[src/rtl/hazard_detection_unit.sv]
// Load-use stall and taken-branch flush control beside the ID stage.
// Control outputs are combinational from ID inputs and registered EX shadow; state updates on the clk edge.
module hazard_detection_unit #(
  parameter int LOAD_LAT = 1,
  parameter int CNT_W    = 16
) (
  input  logic             clk,
  input  logic             rst,
  input  logic [4:0]       rs1_id,
  input  logic [4:0]       rs2_id,
  input  logic [4:0]       rd_id,
  input  logic             uses_rs1_id,
  input  logic             uses_rs2_id,
  input  logic             RuWr_id,
  input  logic             DMRd_id,
  input  logic             br_taken_ex,
  output logic             pc_en,
  output logic             ifid_en,
  output logic             ifid_flush,
  output logic             idex_flush,
  output logic [CNT_W-1:0] stall_cnt,
  output logic [CNT_W-1:0] flush_cnt
);

  typedef enum logic {RUN = 1'b0, STALL = 1'b1} state_t;

  localparam bit         MULTI_STALL = (LOAD_LAT > 1);
  localparam logic [2:0] LAT_INIT    = MULTI_STALL ? 3'(LOAD_LAT - 2) : 3'd0;

  state_t           state_q, state_d;
  logic [2:0]       lat_cnt_q, lat_cnt_d;
  logic [4:0]       rd_ex_q, rd_ex_d;
  logic             ld_ex_q, ld_ex_d;
  logic [CNT_W-1:0] stall_cnt_q, stall_cnt_d;
  logic [CNT_W-1:0] flush_cnt_q, flush_cnt_d;
  logic             haz;
  logic             stall_evt;
  logic             flush_evt;

  assign haz = ld_ex_q & (rd_ex_q != 5'd0) &
               ((uses_rs1_id & (rs1_id == rd_ex_q)) |
                (uses_rs2_id & (rs2_id == rd_ex_q)));

  always_ff @(posedge clk) begin
    if (rst) begin
      state_q   <= RUN;
      lat_cnt_q <= 3'd0;
    end else begin
      state_q   <= state_d;
      lat_cnt_q <= lat_cnt_d;
    end
  end

  always_comb begin
    state_d   = state_q;
    lat_cnt_d = lat_cnt_q;
    unique case (state_q)
      RUN: begin
        if (!br_taken_ex && haz && MULTI_STALL) begin
          state_d   = STALL;
          lat_cnt_d = LAT_INIT;
        end
      end
      STALL: begin
        // EX holds only bubbles here, so a branch indication cannot be genuine
        if (lat_cnt_q == 3'd0) begin
          state_d = RUN;
        end else begin
          lat_cnt_d = lat_cnt_q - 3'd1;
        end
      end
      default: state_d = RUN;
    endcase
  end

  always_comb begin
    pc_en      = 1'b1;
    ifid_en    = 1'b1;
    ifid_flush = 1'b0;
    idex_flush = 1'b0;
    stall_evt  = 1'b0;
    flush_evt  = 1'b0;
    if (rst) begin
      pc_en      = 1'b0;
      ifid_en    = 1'b0;
      ifid_flush = 1'b1;
      idex_flush = 1'b1;
    end else begin
      unique case (state_q)
        RUN: begin
          if (br_taken_ex) begin
            ifid_flush = 1'b1;
            idex_flush = 1'b1;
            flush_evt  = 1'b1;
          end else if (haz) begin
            pc_en      = 1'b0;
            ifid_en    = 1'b0;
            idex_flush = 1'b1;
            stall_evt  = 1'b1;
          end
        end
        STALL: begin
          pc_en      = 1'b0;
          ifid_en    = 1'b0;
          idex_flush = 1'b1;
          stall_evt  = 1'b1;
        end
        default: ;
      endcase
    end
  end

  // A flushed ID/EX slot is a bubble, so the shadow must forget the destination too
  always_comb begin
    rd_ex_d     = idex_flush ? 5'd0 : rd_id;
    ld_ex_d     = idex_flush ? 1'b0 : (DMRd_id & RuWr_id);
    stall_cnt_d = stall_cnt_q;
    flush_cnt_d = flush_cnt_q;
    if (stall_evt && (stall_cnt_q != {CNT_W{1'b1}})) begin
      stall_cnt_d = stall_cnt_q + CNT_W'(1);
    end
    if (flush_evt && (flush_cnt_q != {CNT_W{1'b1}})) begin
      flush_cnt_d = flush_cnt_q + CNT_W'(1);
    end
  end

  always_ff @(posedge clk) begin
    if (rst) begin
      rd_ex_q     <= 5'd0;
      ld_ex_q     <= 1'b0;
      stall_cnt_q <= '0;
      flush_cnt_q <= '0;
    end else begin
      rd_ex_q     <= rd_ex_d;
      ld_ex_q     <= ld_ex_d;
      stall_cnt_q <= stall_cnt_d;
      flush_cnt_q <= flush_cnt_d;
    end
  end

  assign stall_cnt = stall_cnt_q;
  assign flush_cnt = flush_cnt_q;

endmodule

[config.mk]
export PLATFORM = ihp-sg13g2
export DESIGN_NAME = hazard_detection_unit
export DESIGN_NICKNAME = d
export VERILOG_FILES = /design/src/rtl/hazard_detection_unit.sv
export SDC_FILE = /design/constraint.sdc
export NUM_CORES = 1
export LEC_CHECK = 0
export BUFFER_PORTS_ARGS = -buffer_cell sg13g2_buf_2
export CAP_MARGIN = 0
export CELL_PAD_IN_SITES_DETAIL_PLACEMENT = 1
export CELL_PAD_IN_SITES_GLOBAL_PLACEMENT = 2
export CORE_MARGIN = 20
export CORE_UTILIZATION = 35
export CTS_BUF_LIST = sg13g2_buf_16
export CTS_CLUSTER_SIZE = 8
export DETAILED_ROUTE_END_ITERATION = 6
export GPL_TIMING_DRIVEN = 0
export PLACE_DENSITY = 0.93
export SETUP_SLACK_MARGIN = 0.2
export SLEW_MARGIN = 0
export SYNTH_ARGS = -nofsm -noshare
export SYNTH_HDL_FRONTEND = slang
export SYNTH_SLANG_ARGS = --single-unit
[constraint.sdc]
create_clock -name clk -period 1.35 [get_ports clk]
set_input_delay 0.2025 -clock clk [delete_from_list [all_inputs] [get_ports clk]]
set_output_delay 0.2025 -clock clk [all_outputs]
set_load 0.1 [all_outputs]
=== Yosys cells after proc, flatten, opt, wreduce, memory -nomap -nowiden ===
Cells that the tools add are included.
Widths: inputs -> output; s select.

* Flip-flop bits (word level): 42
* Input bits: 22
* Output and inout port bits: 36
* Logic and storage cells: 44

* Add/sub/neg operators: 3
* Equality and inequality tests: 4
* Muxes and demuxes: 16
* Bitwise operators: 8
* Reduce and logical (&&, ||, !) cells: 7

{| class="wikitable"
|+ Operators by type and width
! cell !! number
|-
| $add 16x1->16 const B || 2
|-
| $ne 16x16->1 const B || 2
|-
| $mux 1 || 13
|-
| $eq 5x5->1 || 2
|-
| $pmux 1 s2 || 3
|-
| $and 1x1->1 || 5
|-
| $reduce_bool 5->1 || 1
|-
| $reduce_or 2->1 || 2
|-
| $logic_not 3->1 || 1
|-
| $sub 3x1->3 const B || 1
|-
| $logic_and 1x1->1 || 2
|-
| $not 1->1 || 2
|-
| $reduce_and 2->1 || 1
|-
| $or 1x1->1 || 1
|}

=== Longest topological paths before layout ===
Gate-level depths: netlist of the first run.

* Word-level depth: 9
* Mapped depth: 8
* Gate-level depth less buffers: 6

=== Worst setup path before layout of the first run ===
OpenSTA, ideal clock, no wires.

* Path kind: register to output
* From: register rd_ex_q[4]
* To: output pc_en
* Data arrival time: 1710 ps
* Path slack: -562 ps
* Cell stages (with the launch flop): 6
* Path through: dfrbpq_1 > or4_1 > o21ai_1 > nor2_1 > a21oi_1 > buf_1

* Word-level cells in the longest chain between the ends: 8
* Elaborated cells on any way between the ends: 12
* Those cells by class: eq/ne (2); mux (4); bitwise (5); reduce/logical (1)

{| class="wikitable"
|+ RTL lines
! element !! RTL line !! source
|-
| start, declared || 32 || <nowiki>logic [4:0] rd_ex_q, rd_ex_d;</nowiki>
|-
| start signal, assigned || 134 || <nowiki>rd_ex_q <= rd_ex_d;</nowiki>
|-
| $eq 5x5->1 (on tied branches) || 41, 42 ||
|-
| $and 1x1->1 (on tied branches) || 41, 42 ||
|-
| $or 1x1->1 || 41 || <nowiki>((uses_rs1_id & (rs1_id == rd_ex_q)) |</nowiki>
|-
| $and 1x1->1 * || 40 || <nowiki>assign haz = ld_ex_q & (rd_ex_q != 5'd0) &</nowiki>
|-
| $mux 1 * (2 in a row) || - ||
|-
| $pmux 1 s2 * || - ||
|-
| $mux 1 * || - ||
|-
| end, declared || 17 || <nowiki>output logic pc_en,</nowiki>
|}

Mark *: on every way between the ends. The rest lies on a longest branch, timed or not.

=== Worst setup path in the final report of the first run ===
* From: register rd_ex_q[2]
* To: register stall_cnt_q[13] (netlist: stall_cnt[13])

* Word-level cells in the longest chain between the ends: 9
* Elaborated cells on any way between the ends: 13
* Those cells by class: eq/ne (2); mux (4); bitwise (5); reduce/logical (2)

{| class="wikitable"
|+ RTL lines
! element !! RTL line !! source
|-
| $eq 5x5->1 (on tied branches) || 41, 42 ||
|-
| $and 1x1->1 (on tied branches) || 41, 42 ||
|-
| $or 1x1->1 || 41 ||
|-
| $and 1x1->1 * || 40 ||
|-
| $mux 1 * || 95 || <nowiki>end else if (haz) begin</nowiki>
|-
| $mux 1 * || 91 || <nowiki>if (br_taken_ex) begin</nowiki>
|-
| $pmux 1 s2 * || 89 || <nowiki>unique case (state_q)</nowiki>
|-
| $mux 1 * || 83 || <nowiki>if (rst) begin</nowiki>
|-
| $logic_and 1x1->1 * || 119 || <nowiki>if (stall_evt && (stall_cnt_q != {CNT_W{1'b1}})) begin</nowiki>
|-
| end signal, assigned || 136 || <nowiki>stall_cnt_q <= stall_cnt_d;</nowiki>
|-
| end, declared || 34 || <nowiki>logic [CNT_W-1:0] stall_cnt_q, stall_cnt_d;</nowiki>
|}

Marks and branches as above.
A chain may end at the register's enable or synchronous reset.

==> results.rst, run 1 <==
.. list-table::
   :header-rows: 1

   * - Metric
     - Value
   * - Via count of the first global-routing pass
     - 2302
   * - Clock insertion delay at the later pin of the skew report
     - 0.16 ns
   * - Commonest cells in the synthesized netlist
     - dfrbpq_1, nor2_1, nand3_1, xor2_1, inv_1
   * - Startpoint class of the critical path
     - flip-flop
   * - Vertical die dimension
     - 149 um
   * - RD Place Congestion
     - 0.507
   * - Clock-pin slew reported for the worst setup and hold paths after clock tree synthesis
     - 0.02 ns
   * - Reg-to-reg startpoint
     - rd_ex_q[2]
   * - Residual DRC
     - 0
   * - Max-slew violations
     - 0
   * - Number of vias per cell
     - 5.39
   * - Crit path DAT
     - 1.45 ns
   * - Sequential-to-total area share from yosys stat
     - 0.497
   * - Hold Slack
     - 0.190 ns
   * - IO Pins
     - 58
   * - Die Span X
     - 149 um
   * - Min Tclk post-route
     - 1.41 ns
   * - Worst Hold Class
     - in -> reg
   * - Post-synthesis to final-layout area growth
     - 52.4%
   * - Root Driver
     - buf_16
   * - Number of diodes
     - 0
   * - Number of CTS-inserted buffers
     - 9
   * - Number of max-cap violations
     - 0
   * - Compound-cell area share of the yosys netlist
     - 0.101
   * - Detailed-router iteration count before antenna repair
     - 4
   * - Maximum number of pins on one net before global-route repair
     - 9
   * - Number of nets in the layout
     - 422
   * - Number of tap cells inserted
     - 0
   * - Global route overflow
     - 0
   * - Mapped cell area
     - 0.00414 sq mm
   * - Crit share post-route
     - 1.05
   * - Worst-path maximum fanout
     - 8
   * - Slew Limit Headroom
     - 0.899
   * - Port Buffer Count
     - 57
   * - Core outline area
     - 0.0115 sq mm
   * - Number of DRC markers after the initial detailed-route iteration
     - 108
   * - Synth warnings
     - 1
   * - Total routed wirelength
     - 10200 um
   * - CTS tree
     - done
   * - Synthesis-stage register bit count
     - 42
   * - Simple-gate area share of the yosys netlist
     - 0.266
   * - Primary flip-flop cell chosen by synthesis mapping
     - dfrbpq_1
   * - Reported leakage power
     - 332 nW
   * - Final setup margin
     - -0.0632 ns
   * - Xor and xnor fraction of the mapped netlist area
     - 0.0807
   * - Initial standard-cell utilization of the core
     - 0.360
   * - Pins over their fanout limit
     - 0
   * - Wire length of the first global-routing pass
     - 15500 um
   * - Worst slew pin tran
     - 0.254 ns
   * - Initial antenna violation count
     - 0
   * - Dominant cells by area after synthesis
     - dfrbpq_1, xor2_1, nand3_1
   * - Worst Setup End Kind
     - flip-flop
   * - Required time of the critical path
     - 1.38 ns
   * - Cell taking the most area after synthesis
     - dfrbpq_1
   * - Worst voltage drop across the vdd grid
     - 8.08 mV
   * - Depth of the CTS H-tree
     - 3
   * - Outcome
     - complete, but fails checks
   * - Startpoint of the most critical setup path
     - rd_ex_q[2]
   * - Portion of netlist area occupied by mux cells
     - 0.0132
   * - Area of the die
     - 0.0221 sq mm
   * - Syn Inst Count
     - 251
   * - Largest family of logic cells by synthesized area
     - simple AND/OR/NAND/NOR gates
   * - FMAX
     - 0.708 GHz
   * - Share of layout cells above drive strength 1
     - 0.385
   * - Unrepaired setup endpoints after global routing
     - yes
   * - Critical path start-end classification
     - reg -> reg
   * - Total number of placement rows
     - 28
   * - Antenna violation net count after detailed routing
     - 0
   * - Bufs on Longest Clock Path
     - 2
   * - Sink Count
     - 42
   * - PwrDens
     - 523 mW/mm^2
   * - Hold violation count in the final report
     - 0
   * - Wire length per cell
     - 25.2 um
   * - Skew final
     - 0.00239 ns
   * - Post-synth top area share
     - 0.497
   * - Via total after detailed routing
     - 2184
   * - Most used standard cell by instance count after synthesis
     - dfrbpq_1
   * - Hold path startpoint
     - rd_id[4]
   * - Final Setup Violations
     - 15
   * - Violated checks
     - negative setup slack
   * - GR Util All Layers
     - 0.0641
   * - Mean cell area of the mapped netlist
     - 16.5 sq um
   * - Worst slack at placement
     - -0.456 ns
   * - Number of distinct library cells after synthesis
     - 31
   * - Post-DP HPWL
     - 7070 um
power by group:
group | switching [W] | internal, W | total, W
sequential | 0.00000498 | 0.00171 | 0.00171
combinational | 0.000106 | 0.0000778 | 0.000183
clock | 0.000422 | 0.000983 | 0.00141
total | 0.000532 | 0.00277 | 0.00330
layout make-up:
| class | instances | area [sq um] |
|---|---|---|
| plain buffers | 10 | 201 |
| clock buffers | 9 | 408 |
| clock inverters | 7 | 38.1 |
| fillers | 769 | 5170 |
| inverters | 16 | 94.3 |
| multi-input cells | 182 | 2050 |
| flip-flops and latches | 42 | 2120 |
| tie cells | 42 | 305 |
| repair buffers | 97 | 1100 |
per-stage QoR:
step / TNS (ns) / cells / cell area [sq um] / utilization / power [W]
2_1_floorplan: -0.350 / 292 / 4570 / - / 0.00182
3_3_place_gp: -1.83 / 349 / 5090 / 0.443 / 0.00186
3_5_place_dp: -7.21 / 357 / 5140 / 0.448 / 0.00187
4_1_cts: -0.0484 / 399 / 6110 / 0.532 / 0.00332
5_1_grt: -3.15 / 405 / 6310 / 0.549 / 0.00340
6_report: -0.685 / 405 / 6310 / 0.549 / 0.00330
metal layers:
layer   routed length (um)  GRT usage  up-vias
Metal2                5940      0.178      991
Metal3                3930     0.0873       36
Metal4                 352    0.00233        0
Metal5                   0          0        -
Metal1                   -          -     1157
worst max-delay path, cell delays in order (launching register included):
cell and delay [ns]:
dfrbpq_2 0.19, xor2_1 0.10, nor4_2 0.15, a22oi_1 0.14, o21ai_1 0.17, buf_2 0.14
buf_8 0.09, buf_16 0.07, buf_16 0.07, a21o_1 0.10, a21oi_2 0.05
flip-flops by register name, summed over array words and instances (netlist names):
name,flops
state_q,1
flush_cnt,16
ld_ex_q,1
rd_ex_q,5
lat_cnt_q,3
stall_cnt,16
cell usage in the layout, fill, tap and decap left out, types with 8 or more instances in the layout:
cell type | synthesis | final
nand2_1 | 14 | 9
buf_8 | 0 | 10
inv_1 | 16 | 21
nand3_1 | 20 | 20
dfrbpq_1 | 42 | 10
xor2_1 | 18 | 18
a21oi_2 | 6 | 10
nor2_1 | 25 | 23
nor3_1 | 13 | 8
buf_16 | 0 | 15
buf_2 | 4 | 63
a21o_1 | 11 | 11
dfrbpq_2 | 0 | 32
buf_1 | 6 | 26
and2_1 | 10 | 10
o21ai_1 | 9 | 9
tiehi | 1 | 42
timing repair:
item / 4_1_cts / 5_1_grt
setup endpoints to repair: 35 / 42
hold endpoints to repair: 0 / 0
gates resized for setup: 42 / 17
pin swaps: 50 / 30
setup buffers: 26 / 6
hold buffers: 0 / 0
cells by family (layout without fill, tap and decap cells):
family                    after synthesis  in the layout
DFF                                    42             42
AOI/OAI and AO/OA                      38             38
buffers and inverters                  26            139
muxes                                   3              3
and+or+nand+nor                       118            118
other                                   1             42
xor gates and xnor gates               23             23
worst paths after layout:
path / endpoint / slack [ns] / cells after the start
hold / removal: rd_ex_q[4] / 0.19 / 2
setup / recovery: stall_cnt[13] / -0.06 / 10
setup reg to reg: stall_cnt[13] / -0.06 / 10
hold reg to reg: stall_cnt[6] / 0.29 / 1
(Power assumes the default switching activity.)
==> run 2, diff against run 1 <==
--- a/config.mk
+++ b/config.mk
@@ -9,7 +9,6 @@
 export CAP_MARGIN = 0
 export CELL_PAD_IN_SITES_DETAIL_PLACEMENT = 1
 export CELL_PAD_IN_SITES_GLOBAL_PLACEMENT = 2
-export CORE_MARGIN = 20
 export CORE_UTILIZATION = 35
 export CTS_BUF_LIST = sg13g2_buf_16
 export CTS_CLUSTER_SIZE = 8
==> constraint.sdc (replaced) <==
create_clock -name clk -period 1.55 [get_ports clk]
set_input_delay 0.2325 -clock clk [delete_from_list [all_inputs] [get_ports clk]]
set_output_delay 0.2325 -clock clk [all_outputs]
set_load 0.1 [all_outputs]
==> results.rst, run 2 (synthesis results as in run 1) <==
.. list-table::
   :header-rows: 1

   * - Metric
     - Value
   * - Outcome
     - finished, final reports clean
   * - Worst Hold Class
     - in -> reg
   * - Number of nets in the layout
     - 412 (-2.4%)
   * - Root Driver
     - buf_16
   * - Detailed-router iteration count before antenna repair
     - 4 (unchanged)
   * - Antenna violation net count after detailed routing
     - 0 (unchanged)
   * - Number of max-cap violations
     - 0 (unchanged)
   * - Number of vias per cell
     - 5.45 (+1.1%)
   * - Slew Limit Headroom
     - 0.881 (-0.0177)
   * - Number of tap cells inserted
     - 0 (unchanged)
   * - Number of CTS-inserted buffers
     - 9 (unchanged)
   * - Via total after detailed routing
     - 2154 (-1.4%)
   * - Unrepaired setup endpoints after global routing
     - yes
   * - Internal portion of total power
     - 0.00240 W (-13%)
   * - Crit path DAT
     - 1.22 ns (-0.23 ns)
   * - Worst Setup End Kind
     - output pin
   * - Total routed wirelength
     - 9920 um (-3.0%)
   * - Residual DRC
     - 0 (unchanged)
   * - Most frequent cells in the layout
     - buf_2, tiehi, dfrbpq_2
   * - Post-synthesis to final-layout area growth
     - 48.6%
   * - Worst slew pin tran
     - 0.298 ns (+0.0444 ns)
   * - Area of the die
     - 0.0207 sq mm (-6.6%)
   * - Via count of the first global-routing pass
     - 2256 (-2.0%)
   * - Number of DRC markers after the initial detailed-route iteration
     - 142 (+31%)
   * - Reg-to-reg setup timing slack
     - 0.10 ns (+0.16 ns)
   * - Metal3 routed wirelength
     - 3810 um (-3.2%)
   * - Total number of placement rows
     - 28 (unchanged)
   * - Post-DP HPWL
     - 6880 um (-2.7%)
   * - Share of layout cells above drive strength 1
     - 0.365 (-0.0206)
   * - Fraction of power consumed by the clock network
     - 0.427 (about the same)
   * - Core outline area
     - 0.0115 sq mm (unchanged)
   * - Maximum number of pins on one net before global-route repair
     - 9 (unchanged)
   * - Min Tclk post-route
     - 1.46 ns
   * - CTS Hold Buffers Added
     - 0 (unchanged)
   * - Bufs on Longest Clock Path
     - 2 (unchanged)
   * - Initial antenna violation count
     - 0 (unchanged)
   * - Setup TNS
     - 0 ns (+0.685 ns)
   * - Comb pwr share
     - 0.051 (-0.005)
   * - Wire length per cell
     - 25.1 um (-0.50%)
   * - Startpoint of the most critical setup path
     - rd_ex_q[2]
   * - Port Buffer Count
     - 57 (unchanged)
   * - Die Span X
     - 144 um (-3.4%)
   * - Pins over their fanout limit
     - 0 (unchanged)
   * - Switching pwr
     - 0.000458 W (-14%)
   * - FMAX
     - 0.687 GHz
   * - Number of diodes
     - 0 (unchanged)
   * - Initial standard-cell utilization of the core
     - 0.360 (unchanged)
   * - Final cell area excluding filler cells
     - 0.00615 sq mm (-2.5%)
   * - Number of cells in the design after placement
     - 357 (unchanged)
   * - Hold violation count in the final report
     - 0 (unchanged)
   * - Filler Cell Count
     - 773 (+0.52%)
   * - Area after detailed placement
     - 0.00511 sq mm (-0.67%)
   * - Critical path start-end classification
     - reg -> out
   * - Crit share post-route
     - 0.939
   * - Commonest non-fill, non-tap cell in the layout
     - buf_2
   * - Reported leakage power
     - 340 nW (+2.3%)
   * - IO Pins
     - 58 (unchanged)
   * - CTS tree
     - done
   * - RD Place Congestion
     - 0.515 (+1.6%)
   * - Worst-path maximum fanout
     - 3 (-5)
   * - Clock-pin slew reported for the worst setup and hold paths after clock tree synthesis
     - 0.02 ns (about the same)
   * - Skew final
     - 0.00128 ns (-0.00111 ns)
   * - Clock insertion delay at the later pin of the skew report
     - 0.16 ns (about the same)
   * - Depth of the CTS H-tree
     - 3 (unchanged)
   * - Sink Count
     - 42 (unchanged)
   * - Worst reg2reg path depth
     - 11 (+1)
   * - Flop pwr share
     - 0.522 (+0.003)
   * - Worst voltage drop across the vdd grid
     - 6.18 mV (-23%)
   * - Final core utilization
     - 0.536 (-0.0139)
   * - Required time of the critical path
     - 1.32 ns (-0.06 ns)
   * - Global route overflow
     - 0 (unchanged)
   * - PwrDens
     - 465 mW/mm^2 (-11%)
   * - Metal4 routed WL
     - 246 um (-30%)
   * - Max-slew violations
     - 0 (unchanged)
   * - Metal2 WL
     - 5860 um (-1.4%)
   * - Fraction of power spent switching nets
     - 0.160 (-0.00114)
   * - Wire length of the first global-routing pass
     - 14900 um (-3.9%)
   * - Reg-to-reg startpoint
     - rd_ex_q[0]
   * - GR Util All Layers
     - 0.0651 (+0.00105)
   * - Vertical die dimension
     - 144 um (-3.4%)
   * - Final Setup Violations
     - 0 (-15)
   * - Number of standard cells in the layout, taps in and fillers out
     - 395 (-2.5%)
   * - Critical path endpoint
     - pc_en
   * - R2r endpoint
     - stall_cnt[14]
   * - Startpoint class of the critical path
     - flip-flop
==> run 2: metal layers <==
layer / GRT usage / vias up / share of wire
Metal1: - / 1137 / -
Metal2: 0.176 / 966 / 0.59
Metal3: 0.0928 / 48 / 0.38
Metal4: 0.00181 / 3 / 0.025
Metal5: 0 / - / 0.0010
==> run 2: power groups by stage <==
stage,clock (W),combinational [W],sequential [W]
floorplan,0,0.0000713,0.00151
global placement,0,0.000117,0.00150
detailed placement,0,0.000122,0.00150
CTS,0.00124,0.000139,0.00149
global route,0.00129,0.000159,0.00149
finish,0.00122,0.000147,0.00149
==> run 2: final cells by class <==
class | count | area (sq um) | area share
clock buffer | 9 | 408 | 0.0664
buffer | 10 | 171 | 0.0277
clock inverter | 7 | 38.1 | 0.00620
inverter | 16 | 94.3 | 0.0153
timing repair buffer | 87 | 1030 | 0.167
tie | 42 | 305 | 0.0496
multi-input combinational | 182 | 1990 | 0.324
sequential | 42 | 2120 | 0.344
==> run 2: how the worst min path moves through the flow <==
| stage | cells after the start | startpoint | end |
|---|---|---|---|
| floorplan | 2 | lat_cnt_q[2] | lat_cnt_q[2] |
| global placement | 1 | stall_cnt[6] | stall_cnt[6] |
| detailed placement | 1 | stall_cnt[3] | stall_cnt[3] |
| CTS | 2 | rd_id[0] | rd_ex_q[0] |
| global route | 2 | rd_id[4] | rd_ex_q[4] |
| finish | 2 | rd_id[0] | rd_ex_q[0] |
==> run 2: critical path, stage by stage, from the launching register on <==
cell	delay (ns)
dfrbpq_2	0.18
xor2_1	0.12
nor4_2	0.18
a22oi_1	0.13
buf_1	0.10
nor2_2	0.08
a21oi_2	0.09
buf_8	0.09
buf_16	0.08
==> run 2: repair_timing <==
action                     in CTS  in global routing
setup buffers                  11                 11
resized for setup              38                 14
hold endpoints to repair        0                  0
pin swaps                      22                 15
setup endpoints to repair      34                 34
==> run 2: stage by stage <==
| step | hold slack (ns) | total power (W) | worst slack [ns] |
|---|---|---|---|
| 3_3_place_gp | 0.288 | 0.00162 | -0.0806 |
| 3_5_place_dp | 0.288 | 0.00162 | -0.346 |
| 4_1_cts | 0.211 | 0.00287 | 0.107 |
| 5_1_grt | 0.210 | 0.00294 | 0.00937 |
| 6_report | 0.219 | 0.00286 | 0.0943 |
| 2_1_floorplan | 0.276 | 0.00158 | 0.144 |
==> run 3, diff against run 2 <==
--- a/config.mk
+++ b/config.mk
@@ -9,12 +9,12 @@
 export CAP_MARGIN = 0
 export CELL_PAD_IN_SITES_DETAIL_PLACEMENT = 1
 export CELL_PAD_IN_SITES_GLOBAL_PLACEMENT = 2
-export CORE_UTILIZATION = 35
+export CORE_UTILIZATION = 38
 export CTS_BUF_LIST = sg13g2_buf_16
 export CTS_CLUSTER_SIZE = 8
 export DETAILED_ROUTE_END_ITERATION = 6
 export GPL_TIMING_DRIVEN = 0
-export PLACE_DENSITY = 0.93
+export PLACE_DENSITY = 0.95
 export SETUP_SLACK_MARGIN = 0.2
 export SLEW_MARGIN = 0
 export SYNTH_ARGS = -nofsm -noshare
==> constraint.sdc (replaced) <==
create_clock -name clk -period 1.8 [get_ports clk]
set_input_delay 0.27 -clock clk [delete_from_list [all_inputs] [get_ports clk]]
set_output_delay 0.27 -clock clk [all_outputs]
set_load 0.1 [all_outputs]
==> results.rst, run 3 (synthesis results as in run 1) <==
.. list-table::
   :header-rows: 1

   * - Metric
     - Value
   * - Bufs on Longest Clock Path
     - 2 (unchanged)
   * - Metal4 routed WL
     - 51 um (-79%)
   * - Final cell area excluding filler cells
     - 0.00565 sq mm (-8.1%)
   * - Global route overflow
     - 0 (unchanged)
   * - Hold violation count in the final report
     - 0 (unchanged)
   * - Detailed-router iteration count before antenna repair
     - 4 (unchanged)
   * - Worst Hold Class
     - in -> reg
   * - Total number of placement rows
     - 27 (-3.6%)
   * - CTS Hold Buffers Added
     - 0 (unchanged)
   * - Area of the multi-input gates
     - 0.00194 sq mm (-2.6%)
   * - R2r endpoint
     - stall_cnt[7]
   * - Max-slew violations
     - 0 (unchanged)
   * - Sink Count
     - 42 (unchanged)
   * - Final Setup Violations
     - 0 (unchanged)
   * - Vertical die dimension
     - 139 um (-3.0%)
   * - Number of CTS-inserted buffers
     - 9 (unchanged)
   * - Worst reg2reg path depth
     - 11 (unchanged)
   * - Area after detailed placement
     - 0.00502 sq mm (-1.7%)
   * - Antenna violation net count after detailed routing
     - 0 (unchanged)
   * - Wire length of the first global-routing pass
     - 14000 um (-5.8%)
   * - Number of diodes
     - 0 (unchanged)
   * - Area of all sequential standard cells
     - 0.00207 sq mm (-2.3%)
   * - Residual DRC
     - 0 (unchanged)
   * - Outcome
     - finished, final reports clean
   * - Number of tap cells inserted
     - 0 (unchanged)
   * - Stage delay of the slowest cell on the critical path
     - 0.19 ns (about the same)
   * - Crit path DAT
     - 1.32 ns (+0.10 ns)
   * - Slew Limit Headroom
     - 0.878 (-0.00355)
   * - Maximum number of pins on one net before global-route repair
     - 9 (unchanged)
   * - Initial standard-cell utilization of the core
     - 0.391 (+0.0307)
   * - Metal2 WL
     - 5430 um (-7.3%)
   * - Reg-to-reg startpoint
     - rd_ex_q[3]
   * - Wire length per cell
     - 23.6 um (-6.1%)
   * - Worst voltage drop across the vdd grid
     - 4.06 mV (-34%)
   * - Most frequent cells in the layout
     - buf_2, tiehi, dfrbpq_1
   * - Share of layout cells above drive strength 1
     - 0.249 (-0.116)
   * - Pins over their fanout limit
     - 0 (unchanged)
   * - Core outline area
     - 0.0106 sq mm (-7.8%)
   * - Reported leakage power
     - 299 nW (-12%)
   * - Hold path endpoint
     - rd_ex_q[0]
   * - Initial antenna violation count
     - 0 (unchanged)
   * - FMAX
     - 0.628 GHz
   * - Crit path max-delay family
     - buffers and inverters
   * - Port Buffer Count
     - 57 (unchanged)
   * - Min Tclk post-route
     - 1.59 ns
   * - IO Pins
     - 58 (unchanged)
   * - Count of buffering cells on the critical path with inverters included
     - 4 (+1)
   * - CTS tree
     - done
   * - Skew final
     - 0.00243 ns (+0.00114 ns)
   * - Reg-to-reg setup timing slack
     - 0.28 ns (+0.18 ns)
   * - Via count of the first global-routing pass
     - 2107 (-6.6%)
   * - Area of the die
     - 0.0194 sq mm (-6.0%)
   * - Required time of the critical path
     - 1.53 ns (+0.21 ns)
   * - Crit share post-route
     - 0.885
   * - Die Span X
     - 139 um (-3.0%)
   * - Slowest cell on crit path
     - dfrbpq_2
   * - Critical path start-end classification
     - reg -> out
   * - Post-DP HPWL
     - 6860 um (-0.31%)
   * - Worst slew pin tran
     - 0.307 ns (+0.00891 ns)
   * - Top cell by count, worst path
     - buf_1
   * - Worst-path maximum fanout
     - 3 (unchanged)
   * - Worst Setup End Kind
     - output pin
   * - Number of DRC markers after the initial detailed-route iteration
     - 98 (-31%)
   * - Via total after detailed routing
     - 1974 (-8.4%)
   * - Metal3 routed wirelength
     - 3430 um (-9.9%)
   * - Clock-pin slew reported for the worst setup and hold paths after clock tree synthesis
     - 0.02 ns (about the same)
   * - Design Power
     - 0.00244 W (-15%)
   * - Post-synthesis to final-layout area growth
     - 36.6%
   * - Number of vias per cell
     - 5.22 (-4.2%)
   * - Depth of the CTS H-tree
     - 3 (unchanged)
   * - Commonest non-fill, non-tap cell in the layout
     - buf_2
   * - GR Util All Layers
     - 0.0649 (-0.000163)
   * - Series of cell instances along the critical path
     - xor2_1 > nor4_2 > a22oi_1 > buf_1 > buf_1 > nor2_2 > a21oi_2 > buf_2 > buf_8
   * - RD Place Congestion
     - 0.505 (-2.0%)
   * - Clock insertion delay at the later pin of the skew report
     - 0.16 ns (about the same)
   * - Number of max-cap violations
     - 0 (unchanged)
   * - PwrDens
     - 432 mW/mm^2 (-7.1%)
   * - Root Driver
     - buf_16
   * - Filler Cell Count
     - 753 (-2.6%)
   * - Worst hold path stage count
     - 2 (unchanged)
   * - Unrepaired setup endpoints after global routing
     - yes
   * - Startpoint class of the critical path
     - flip-flop
   * - Hold path startpoint
     - rd_id[0]
   * - Number of nets in the layout
     - 396 (-3.9%)
   * - Total routed wirelength
     - 8920 um (-10%)
==> run 3: final cells by class <==
| cell class | count | area share |
|---|---|---|
| Multi-Input combinational cell | 182 | 0.343 |
| Buffer | 10 | 0.0196 |
| Clock buffer | 9 | 0.0722 |
| Sequential cell | 42 | 0.366 |
| Inverter | 16 | 0.0154 |
| Clock inverter | 6 | 0.00578 |
| Timing Repair Buffer | 71 | 0.124 |
| Tie cell | 42 | 0.0539 |
==> run 3: power breakdown <==
| part | internal [W] | switching (W) | total [W] |
|---|---|---|---|
| registers | 0.00128 | 0.00000532 | 0.00128 |
| logic | 0.0000404 | 0.0000715 | 0.000112 |
| clock network | 0.000736 | 0.000311 | 0.00105 |
| total | 0.00205 | 0.000388 | 0.00244 |
==> run 3: how the worst max path moves through the flow <==
| stage | from | depth (start not counted) | to | slack, ns |
|---|---|---|---|---|
| after floorplan | flush_cnt[3] | 7 | flush_cnt[10] | 0.21 |
| after global placement | rs2_id[4] | 8 | idex_flush | 0.15 |
| after detailed placement | rs2_id[2] | 11 | stall_cnt[8] | -0.14 |
| after CTS | rd_ex_q[2] | 10 | stall_cnt[9] | 0.21 |
| after global routing | rd_ex_q[3] | 9 | pc_en | 0.11 |
| final | rd_ex_q[3] | 9 | pc_en | 0.21 |
==> run 3: metrics by stage <==
stage / hold WS (ns) / util / instances / setup TNS, ns / setup slack [ns]
after detailed placement: 0.295 / 0.475 / 357 / -1.25 / -0.136
after global placement: 0.292 / 0.469 / 349 / 0 / 0.146
after floorplan: 0.276 / - / 292 / 0 / 0.206
after global routing: 0.245 / 0.534 / 378 / 0 / 0.105
final: 0.257 / 0.534 / 378 / 0 / 0.208
after CTS: 0.248 / 0.522 / 374 / 0 / 0.212
==> run 3: routing by layer <==
layer   part of all wire  track usage  vias to the layer above
Metal5                 0            0                        -
Metal4            0.0057     0.000961                        0
Metal3              0.38       0.0865                       11
Metal2              0.61        0.185                      855
Metal1                 -            -                     1108
==> run 3: timing repair <==
action	CTS	global route
gates resized for setup	9	13
setup buffers	2	4
pin swaps	3	7
setup endpoints to repair	13	15
